## src/rtl/fpu_issue_ctrl.sv

```systemverilog
// Multi-cycle FPU issue controller: stalls the PC while a long-latency FP op is in
// flight, releases a single gated FP write cycle, and counts stall cycles.
module fpu_issue_ctrl #(
   parameter int ADD_LAT = 3,
   parameter int MUL_LAT = 4,
   parameter int DIV_LAT = 12
) (
   input  logic        clk,
   input  logic        reset,
   input  logic        fp_start,
   input  logic [3:0]  fpucontrol,
   input  logic        fp_regwrite_req,
   output logic        stall,
   output logic        fp_regwrite,
   output logic        fpu_busy,
   output logic [31:0] stall_count
);

   typedef enum logic [1:0] {IDLE, BUSY, WB} state_t;

   state_t     state, state_nxt;
   logic [4:0] count, count_nxt;
   logic [4:0] lat_cur;

   function automatic logic [4:0] op_lat(input logic [3:0] op);
      case (op)
         4'b0000, 4'b0001: return 5'(ADD_LAT);
         4'b0010:          return 5'(MUL_LAT);
         4'b0011:          return 5'(DIV_LAT);
         default:          return 5'd1;
      endcase
   endfunction

   function automatic logic [31:0] sat_inc(input logic [31:0] v);
      return (v == 32'hFFFF_FFFF) ? v : v + 32'd1;
   endfunction

   assign lat_cur = op_lat(fpucontrol);

   always_comb begin
      state_nxt   = state;
      count_nxt   = count;
      stall       = 1'b0;
      fp_regwrite = 1'b0;
      fpu_busy    = 1'b0;
      case (state)
         IDLE: begin
            if (fp_start && (lat_cur >= 5'd2)) begin
               stall     = 1'b1;
               count_nxt = lat_cur - 5'd2;
               state_nxt = BUSY;
            end else begin
               fp_regwrite = fp_regwrite_req;
            end
         end
         BUSY: begin
            stall    = 1'b1;
            fpu_busy = 1'b1;
            // Decide on count==0 before decrementing so count never wraps.
            if (count == 5'd0) state_nxt = WB;
            else               count_nxt = count - 5'd1;
         end
         WB: begin
            // A reset landing on the retire cycle abandons the op without a write.
            fp_regwrite = fp_regwrite_req & ~reset;
            state_nxt   = IDLE;
         end
         default: state_nxt = IDLE;
      endcase
   end

   always_ff @(posedge clk) begin
      if (reset) begin
         state       <= IDLE;
         count       <= 5'd0;
         stall_count <= 32'd0;
      end else begin
         state <= state_nxt;
         count <= count_nxt;
         if (stall) stall_count <= sat_inc(stall_count);
      end
   end

endmodule
```

## config.mk

```make
export PLATFORM = asap7
export DESIGN_NAME = fpu_issue_ctrl
export DESIGN_NICKNAME = d
export VERILOG_FILES = /design/src/rtl/fpu_issue_ctrl.sv
export SDC_FILE = /design/constraint.sdc
export NUM_CORES = 1
export LEC_CHECK = 0
export BUFFER_PORTS_ARGS = -buffer_cell BUFx2_ASAP7_75t_R
export CORE_MARGIN = 1.2
export CORE_UTILIZATION = 45
export CORNER = BC
export CTS_BUF_LIST = BUFx2_ASAP7_75t_R
export CTS_CLUSTER_SIZE = 24
export DETAILED_ROUTE_END_ITERATION = 12
export PLACE_DENSITY = 0.68
export RECOVER_POWER = 25
export SLEW_MARGIN = 15
export SYNTH_ARGS = -nofsm -noshare
export SYNTH_HDL_FRONTEND = slang
export SYNTH_SLANG_ARGS = --single-unit
```

## constraint.sdc

```tcl
# times in ps, capacitances in fF
create_clock -name clk -period 330 [get_ports clk]
set_input_delay 49.5 -clock clk [delete_from_list [all_inputs] [get_ports clk]]
set_output_delay 49.5 -clock clk [all_outputs]
set_load 0.5 [all_outputs]
```

==> metrics.yaml, run 1 <==
min_path:
  min_from: "fpucontrol[1]"
  min_path_type: "input port to flop"
sta:
  setup_tns_ps: 0
  rsz0062_at_grt: "false"
  fmax_mhz: 3649
  fin_crit_sh_pct: 83.03
  drv_slew: 0
  final_hold_viol_count: 0
  max_slew_margin_pct: 60.31
  worst_clock_skew_ps: 4.830
  setup_violations: 0
  period_minus_slack_ps: 274.0
  tightestPinTransition_ps: 127.0
layout:
  diodes: 0
  fin_nets: 284
  drive_gt1_share_pct: 32.49
  nFillCells: 363
  seq_area_um2: 11.37
  final_cell_mix: "BUFx2 (47), INVx1 (41), DFFHQNx1 (39)"
  multi_input_area_um2: 15.88
  syn_to_final_growth_pct: 15.16
  final_common_cell: "BUFx2"
logic_synthesis:
  ys_warn_count: 1
  ys_top_cells_by_area: "DFFHQNx1 (38%), OAI21x1 (9.0%), INVx1 (6.0%), AND3x1 (4.1%), OR4x1 (4.1%)"
  yosys_register_bits: 39
  yosysTopAreaCell: "DFFHQNx1"
  syn_inst: 236
  yosysUniqueCellTypes: 29
  synth_nets: 244
  syn_area_um2: 29.90
  synth_top_area_share_pct: 38.03
  syn_area_per_cell_um2: 0.1267
  ys_seq_area_share_pct: 38.03
cts:
  clock-root-buffer: "BUFx2"
  cts_tree: "done"
  post-cts-setup-buffers: 0
  hold_buffers: 0
  clk_path_buf_depth: 2
  clock_latency_ps: 40
  cts_buffers: 5
  ctsResizeCount: 0
  cts_htree_levels: 2
  clkSinkCount: 39
  clk_pin_slew_ps: 28
placed_design:
  portBuffers: 42
  dp_hpwl_um: 420.5
  gp_congestion: 0.5338
power:
  peakVddDrop_v: 0.002029
  powerDensity_nw_per_um2: 8705
  leakagePower_nw: 20.40
  fin_total_pwr_mw: 0.2998
routing:
  drt_pre_antenna_iters: 2
  dr_wl_m3_um: 268
  ant_nets: 0
  wl_m2_um: 222
  wl_m4_um: 32
  drc: 0
  wl_um: 548
  drtIter0Drc: 43
  post_drt_via_cell_ratio: 6.501
  drt-wirelength-per-cell_um: 1.636
  route.vias.total: 2178
floorplan:
  io_pins: 43
  die_area_um2: 111.3
  row_count: 29
  start_util_pct: 47.15
  die_y_um: 10.55
  coreArea_um2: 63.42
  dieWidth_um: 10.55
global_routing:
  grt_overflow: 0
  grt_max_degree: 23
  grt_pass1_wl_um: 879
  track_usage_pct: 6.064
  grt_pass1_vias: 2018
setup_path:
  critPathMaxFanout: 13
  end_kind: "flop"
  critical_path_arrival_ps: 301
  path_class: "flop to flop"
  reg2reg_from: "stall_count[0]$_SDFFE_PP0P_"
  cp-start-kind: "flop"
  critPathRequiredTime_ps: 357
  cp-startpoint: "stall_count[0]$_SDFFE_PP0P_"
job:
  cap_violations: 0
status:
  outcome: "completed"
[stage by stage]
step                std cells  hold slack, ps  cell area [um2]  setup WS (ps)  util, %
CTS                       335           26.82            34.44          57.65    54.30
floorplan                 236           35.27            29.90          89.56        -
finish                    335           27.89            34.44          55.99    54.30
global placement          327           36.92            33.88          59.24    53.43
detailed placement        327           36.45            33.88          57.02    53.43
global route              335           26.72            34.44          49.30    54.30
[per-layer routing]
layer	track usage (%)	part of all wire (%)	up-vias
M7	0	0	-
M6	0	0	0
M5	2.636	4.6	0
M4	1.816	5.8	30
M3	12.06	49	97
M2	12.98	41	1149
M1	-	-	902
[layout make-up]
class | count | area share [%]
inverter | 41 | 5.207
clock buffer | 5 | 1.058
clock inverter | 3 | 0.5504
sequential | 39 | 33.02
multi-input combinational | 146 | 46.10
tap | 58 | 4.911
timing repair buffer | 43 | 9.145
[critical path: stages, from the launching register on]
cell	delay, ps
DFFHQNx1	56
OR5x1	46
OR2x4	29
OR5x1	28
AO21x1	44
OR4x1	41
OAI22x1	13
[kinds of logic (layout without fill, tap and decap cells)]
kind of cell,count (synthesis),after routing,synth area share (%)
DFF,39,39,38.03
buffers and inverters,51,92,8.874
and+or+nand+nor,80,80,26.47
xor gates and xnor gates,2,2,1.073
AOI/OAI and AO/OA,64,64,25.55
[power breakdown]
part | internal (mW) | switching [mW]
Clock | 0.0243 | 0.0616
Sequential | 0.181 | 0.00328
Combinational | 0.0120 | 0.0179
[state kept, by name, indices dropped and copies added (netlist names)]
name         count
count            5
stall_count     32
state            2
[synth_stat cells, drive strengths merged]
cell type,n
NAND2,5
OR5,6
NOR2,7
AOI22,2
BUF,10
OAI21,23
OAI22,2
OA211,10
OA21,2
DFFHQN,39
AO21,11
AOI211,4
OR4,16
OR2,8
AND2,7
AOI21,8
OR3,16
INV,41
XNOR2,2
NOR3,1
AOI221,2
AND3,14
[worst paths after layout]
kind	cells past startpoint	slack, ps	to
max	6	56	stall_count[31]$_SDFFE_PP0P_
min	3	28	count[1]$_SDFFE_PP0P_
max reg2reg	6	56	stall_count[31]$_SDFFE_PP0P_
min reg2reg	1	39	count[4]$_SDFFE_PP0P_
Power figures use the tool's default switching activity.
==> run 2: changes to the inputs <==
==> constraint.sdc (replaced) <==
# times in ps, capacitances in fF
create_clock -name clk -period 280 [get_ports clk]
set_input_delay 42 -clock clk [delete_from_list [all_inputs] [get_ports clk]]
set_output_delay 42 -clock clk [all_outputs]
set_load 0.5 [all_outputs]
==> metrics.yaml, run 2 (synthesized netlist as in run 1, its figures left out) <==
sta:
  final_hold_viol_count: 0  # unchanged
  setup_violations: 0  # unchanged
  setup_ws_ps: 28.68  # -27.31 ps
  worst_clock_skew_ps: 4.216  # -0.6141 ps
  rsz0062_at_grt: "false"
  fin_crit_sh_pct: 89.76  # +6.7 points
  whs_ps: 19.01  # -8.879 ps
  period_minus_slack_ps: 251.3  # -22.69 ps
  setup_tns_ps: 0  # unchanged
  tightestPinTransition_ps: 88.60  # -38.41 ps
  fmax_mhz: 3979  # +9.0%
  max_slew_margin_pct: 72.31  # +12 points
  drv_slew: 0  # unchanged
floorplan:
  die_y_um: 10.55  # unchanged
  dieWidth_um: 10.55  # unchanged
  start_util_pct: 47.15  # unchanged
  row_count: 29  # unchanged
  io_pins: 43  # unchanged
  coreArea_um2: 63.42  # unchanged
  die_area_um2: 111.3  # unchanged
job:
  cap_violations: 0  # unchanged
layout:
  postLayoutCoreUtil_pct: 55.54  # +1.2 points
  largestRegisters: "stall_count (32), count (5), state (2)"
  syn_to_final_growth_pct: 17.79
  final_common_cell: "BUFx2"
  multi_input_area_um2: 15.88  # unchanged
  seq_area_um2: 11.37  # unchanged
  drive_gt1_share_pct: 34.62  # +2.1 points
  largest_register_ffs: 32  # unchanged
  nFillCells: 358  # -1.4%
  finalInstanceArea_um2: 35.23  # +2.3%
  final_cell_mix: "BUFx2 (48), INVx1 (41), DFFHQNx1 (39)"
  regMostFlops: "stall_count"
  diodes: 0  # unchanged
  fin_nets: 293  # +3.2%
  final_cells: 344  # +2.7%
placed_design:
  pre_cts_slack_ps: 34.70  # -22.32 ps
  dp_hpwl_um: 442  # +5.1%
  gp_congestion: 0.5477  # +2.6%
  dp_cells: 336  # +2.8%
  portBuffers: 42  # unchanged
  dpl_cell_area_um2: 34.67  # +2.3%
cts:
  clock_latency_ps: 40  # about the same
  cts_buffers: 5  # unchanged
  clk_path_buf_depth: 2  # unchanged
  clock-root-buffer: "BUFx2"
  clkSinkCount: 39  # unchanged
  clk_pin_slew_ps: 27  # about the same
  post-cts-setup-buffers: 0  # unchanged
  hold_buffers: 0  # unchanged
  cts_tree: "done"
  ctsResizeCount: 0  # unchanged
  cts_htree_levels: 2  # unchanged
setup_path:
  cp-start-kind: "flop"
  path_class: "flop to flop"
  r2r_slack_ps: 29  # -27 ps
  cp_slowest_cell: "DFFHQNx1"
  critical_path_buf_inv_count: 1  # +1
  critPathMaxFanout: 6  # -7
  slowest_delay_ps: 49  # -7 ps
  cp_common_cell: "OR5x1"
  path_cells: "OR5x1 -> OR2x4 -> OR5x1 -> AO21x1 -> BUFx3 -> OR3x1 -> AOI211x1"
  critPathRequiredTime_ps: 307  # -50 ps
  crit_family: "simple AND/OR/NAND/NOR gates"
  critical_path_arrival_ps: 278  # -23 ps
  end_kind: "flop"
global_routing:
  grt_max_degree: 17  # -26%
  grt_overflow: 0  # unchanged
  grt_pass1_vias: 2064  # +2.3%
  grt_pass1_wl_um: 931  # +5.9%
  track_usage_pct: 6.363  # +0.30 points
routing:
  drt_pre_antenna_iters: 2  # unchanged
  wl_um: 560  # +2.2%
  route.vias.total: 2244  # +3.0%
  drtIter0Drc: 107  # +150%
  drc: 0  # unchanged
  post_drt_via_cell_ratio: 6.523  # +0.33%
  drt-wirelength-per-cell_um: 1.628  # -0.48%
  ant_nets: 0  # unchanged
status:
  outcome: "completed"
power:
  fin_total_pwr_mw: 0.3540  # +18%
  leakagePower_nw: 21.67  # +6.2%
  powerDensity_nw_per_um2: 10050  # +15%
  peakVddDrop_v: 0.002441  # +20%
min_path:
  min_path_type: "input port to flop"
run 2: cell types whose count changed in the layout (fill, tap and decap cells not counted):
cell / delta
BUFx3: +9
BUFx2: +1
INVx3: -1
run 2: area by class of cell:
cell class | count | share of cell area [%]
timing repair buffer | 52 | 11.18
clock buffer | 6 | 1.242
inverter | 41 | 5.091
multi-input combinational | 146 | 45.07
clock inverter | 2 | 0.3311
tap | 58 | 4.801
sequential | 39 | 32.28
run 2: where the power goes:
group,switching [mW],internal (mW),leakage [nW]
sequential,0.00305,0.213,6.42
clock,0.0694,0.0311,0.326
combinational,0.0226,0.0148,14.9
run 2: worst min-delay path, delay by kind of cell:
family                 cells  cell delay [ps]
AO/OA/AOI/OAI              2               16
buffers and inverters      1               14
run 2: final timing paths:
kind | start | endpoint | cells after the start
worst max register to register | stall_count[2]$_SDFFE_PP0P_ | stall_count[15]$_SDFFE_PP0P_ | 7
worst min register to register | count[4]$_SDFFE_PP0P_ | count[4]$_SDFFE_PP0P_ | 1
worst max-delay path | stall_count[2]$_SDFFE_PP0P_ | stall_count[15]$_SDFFE_PP0P_ | 7
worst min-delay path | fpucontrol[1] | count[1]$_SDFFE_PP0P_ | 3
run 2: routing by layer:
layer  global-route usage (%)  wire [um]
M6                          0          0
M3                      11.97        266
M2                      14.31        227
M7                          0          0
M5                      2.636         26
M4                      2.142         40
==> run 3: changes to the inputs <==
--- a/config.mk
+++ b/config.mk
@@ -6,13 +6,13 @@
 export NUM_CORES = 1
 export LEC_CHECK = 0
 export BUFFER_PORTS_ARGS = -buffer_cell BUFx2_ASAP7_75t_R
-export CORE_MARGIN = 1.2
+export CORE_MARGIN = 2
 export CORE_UTILIZATION = 45
 export CORNER = BC
 export CTS_BUF_LIST = BUFx2_ASAP7_75t_R
 export CTS_CLUSTER_SIZE = 24
 export DETAILED_ROUTE_END_ITERATION = 12
-export PLACE_DENSITY = 0.68
+export PLACE_DENSITY = 0.73
 export RECOVER_POWER = 25
 export SLEW_MARGIN = 15
 export SYNTH_ARGS = -nofsm -noshare
==> constraint.sdc (replaced) <==
# times in ps, capacitances in fF
create_clock -name clk -period 280 [get_ports clk]
set_input_delay 28 -clock clk [delete_from_list [all_inputs] [get_ports clk]]
set_output_delay 28 -clock clk [all_outputs]
set_load 0.5 [all_outputs]
==> metrics.yaml, run 3 (synthesized netlist as in run 1, its figures left out) <==
global_routing:
  grt_pass1_wl_um: 965  # +3.7%
  track_usage_pct: 4.853  # -1.5 points
  grt_max_degree: 29  # +12
  grt_pass1_vias: 2096  # +1.6%
  grt_overflow: 0  # unchanged
setup_path:
  slowest_delay_ps: 48  # about the same
  reg2reg_from: "stall_count[2]$_SDFFE_PP0P_"
  cp-start-kind: "flop"
  r2r_slack_ps: 27  # about the same
  critPathMaxFanout: 7  # +1
  critical_path_buf_inv_count: 1  # unchanged
  cp_slowest_cell: "DFFHQNx1"
  crit_family: "simple AND/OR/NAND/NOR gates"
  path_class: "flop to flop"
  cp_common_cell: "OR5x1"
  critPathRequiredTime_ps: 305  # -2 ps
  end_kind: "flop"
  path_cells: "OR5x1 -> OR2x4 -> OR5x1 -> AO21x1 -> BUFx3 -> OR3x1 -> AOI211x1"
  critical_path_arrival_ps: 277  # about the same
  cp-startpoint: "stall_count[2]$_SDFFE_PP0P_"
  r2r_end: "stall_count[15]$_SDFFE_PP0P_"
  r2r.worst_path.cells: 7  # unchanged
routing:
  drt_pre_antenna_iters: 3  # +1
  post_drt_via_cell_ratio: 6.447  # -1.2%
  wl_um: 589  # +5.2%
  wl_m2_um: 233  # +2.6%
  drt-wirelength-per-cell_um: 1.722  # +5.8%
  ant_nets: 0  # unchanged
  route.vias.total: 2205  # -1.7%
  dr_wl_m3_um: 280  # +5.3%
  wl_m4_um: 54  # +35%
  drtIter0Drc: 72  # -33%
  drc: 0  # unchanged
sta:
  worst_clock_skew_ps: 3.770  # -0.4458 ps
  setup_tns_ps: 0  # unchanged
  max_slew_margin_pct: 81.32  # +9.0 points
  fin_crit_sh_pct: 90.21  # +0.45 points
  setup_violations: 0  # unchanged
  final_hold_viol_count: 0  # unchanged
  fmax_mhz: 3959  # -0.50%
  tightestPinTransition_ps: 59.76  # -28.84 ps
  period_minus_slack_ps: 252.6  # +1.267 ps
  drv_slew: 0  # unchanged
  rsz0062_at_grt: "false"
cts:
  clock-root-buffer: "BUFx2"
  clock_latency_ps: 38  # about the same
  clkSinkCount: 39  # unchanged
  clk_path_buf_depth: 2  # unchanged
  hold_buffers: 0  # unchanged
  cts_tree: "done"
  cts_htree_levels: 2  # unchanged
  clk_pin_slew_ps: 23  # -4 ps
  post-cts-setup-buffers: 0  # unchanged
  ctsResizeCount: 0  # unchanged
  cts_buffers: 5  # unchanged
min_path:
  min_to: "count[1]$_SDFFE_PP0P_"
  min_from: "fpucontrol[1]"
  hold_depth: 3  # unchanged
  min_path_type: "input port to flop"
floorplan:
  coreArea_um2: 63.00  # -0.67%
  dieWidth_um: 12.15  # +15%
  row_count: 29  # unchanged
  die_area_um2: 147.6  # +33%
  die_y_um: 12.15  # +15%
  start_util_pct: 47.47  # +0.32 points
  io_pins: 43  # unchanged
layout:
  fin_nets: 293  # unchanged
  regMostFlops: "stall_count"
  largest_register_ffs: 32  # unchanged
  final_common_cell: "BUFx2"
  largestRegisters: "stall_count (32), count (5), state (2)"
  postLayoutCoreUtil_pct: 55.73  # +0.19 points
  finalInstanceArea_um2: 35.11  # -0.33%
  final_cells: 342  # -0.58%
  syn_to_final_growth_pct: 17.40
  diodes: 0  # unchanged
  final_cell_mix: "BUFx2 (48), INVx1 (41), DFFHQNx1 (39)"
  drive_gt1_share_pct: 34.15  # -0.46 points
placed_design:
  portBuffers: 42  # unchanged
  gp_congestion: 0.5604  # +2.3%
  dpl_cell_area_um2: 34.67  # unchanged
  dp_cells: 336  # unchanged
  dp_hpwl_um: 475.8  # +7.6%
job:
  cap_violations: 0  # unchanged
power:
  powerDensity_nw_per_um2: 9802  # -2.5%
  switchingPower_mw: 0.08800  # -7.4%
  peakVddDrop_v: 0.002478  # +1.5%
  comb_power_share_pct: 10.7  # about the same
  pwr-share-seq_pct: 62.7  # +1.7 points
  p_int_mw: 0.2561  # -1.1%
  switching_share_pct: 25.57  # -1.3 points
  fin_total_pwr_mw: 0.3441  # -2.8%
  pwr-share-clk_pct: 26.6  # -1.8 points
  leakagePower_nw: 21.69  # +0.12%
status:
  outcome: "completed"
[run 3: cell types whose count changed in the layout (fill, tap and decap cells not counted), sizes merged]
cell,previous run,this run
INV,43,41
[run 3: worst reg2reg max path: stages (launching register included)]
cell and delay [ps]:
DFFHQNx1 48, OR5x1 45, OR2x4 30, OR5x1 29
AO21x1 30, BUFx3 24, OR3x1 25, AOI211x1 11
[run 3: per-stage QoR]
step | hold WS, ps | setup slack (ps)
floorplan | 32.12 | 39.56
finish | 8.571 | 27.42
detailed placement | 37.64 | 34.15
CTS | 7.260 | 27.81
global route | 7.270 | 22.14
global placement | 37.36 | 35.49
[run 3: worst max path at each step]
| stage | end | slack, ps | depth (start not counted) |
|---|---|---|---|
| after floorplan | stall_count[19]$_SDFFE_PP0P_ | 40 | 7 |
| after global placement | stall_count[15]$_SDFFE_PP0P_ | 35 | 7 |
| after detailed placement | stall_count[16]$_SDFFE_PP0P_ | 34 | 6 |
| after CTS | stall_count[15]$_SDFFE_PP0P_ | 28 | 7 |
| after global routing | stall_count[15]$_SDFFE_PP0P_ | 22 | 7 |
| final | stall_count[15]$_SDFFE_PP0P_ | 27 | 7 |
[run 3: metal layers]
metal	part of all wire, %	up-vias	GRT usage [%]
M5	3.7	0	1.425
M4	9.2	27	1.975
M3	48	110	9.839
M6	0	0	0
M2	40	1150	10.30
M7	0	-	0
M1	-	918	-
[run 3: power groups by stage]
stage                     sequential (mW)  clock (mW)  combinational, mW
after floorplan                     0.224           0             0.0307
after global placement              0.225           0             0.0367
after detailed placement            0.225           0             0.0370
after CTS                           0.216      0.0923             0.0370
after global routing                0.216      0.0988             0.0389
final                               0.216      0.0915             0.0368
[run 3: final cells by class]
class                   instances  area [um2]
fillers                       357       27.89
multi-input cells             146       15.88
flip-flops and latches         39       11.37
repair buffers                 52       3.937
inverters                      41       1.793
well taps                      58       1.691
clock buffers                   6      0.4374
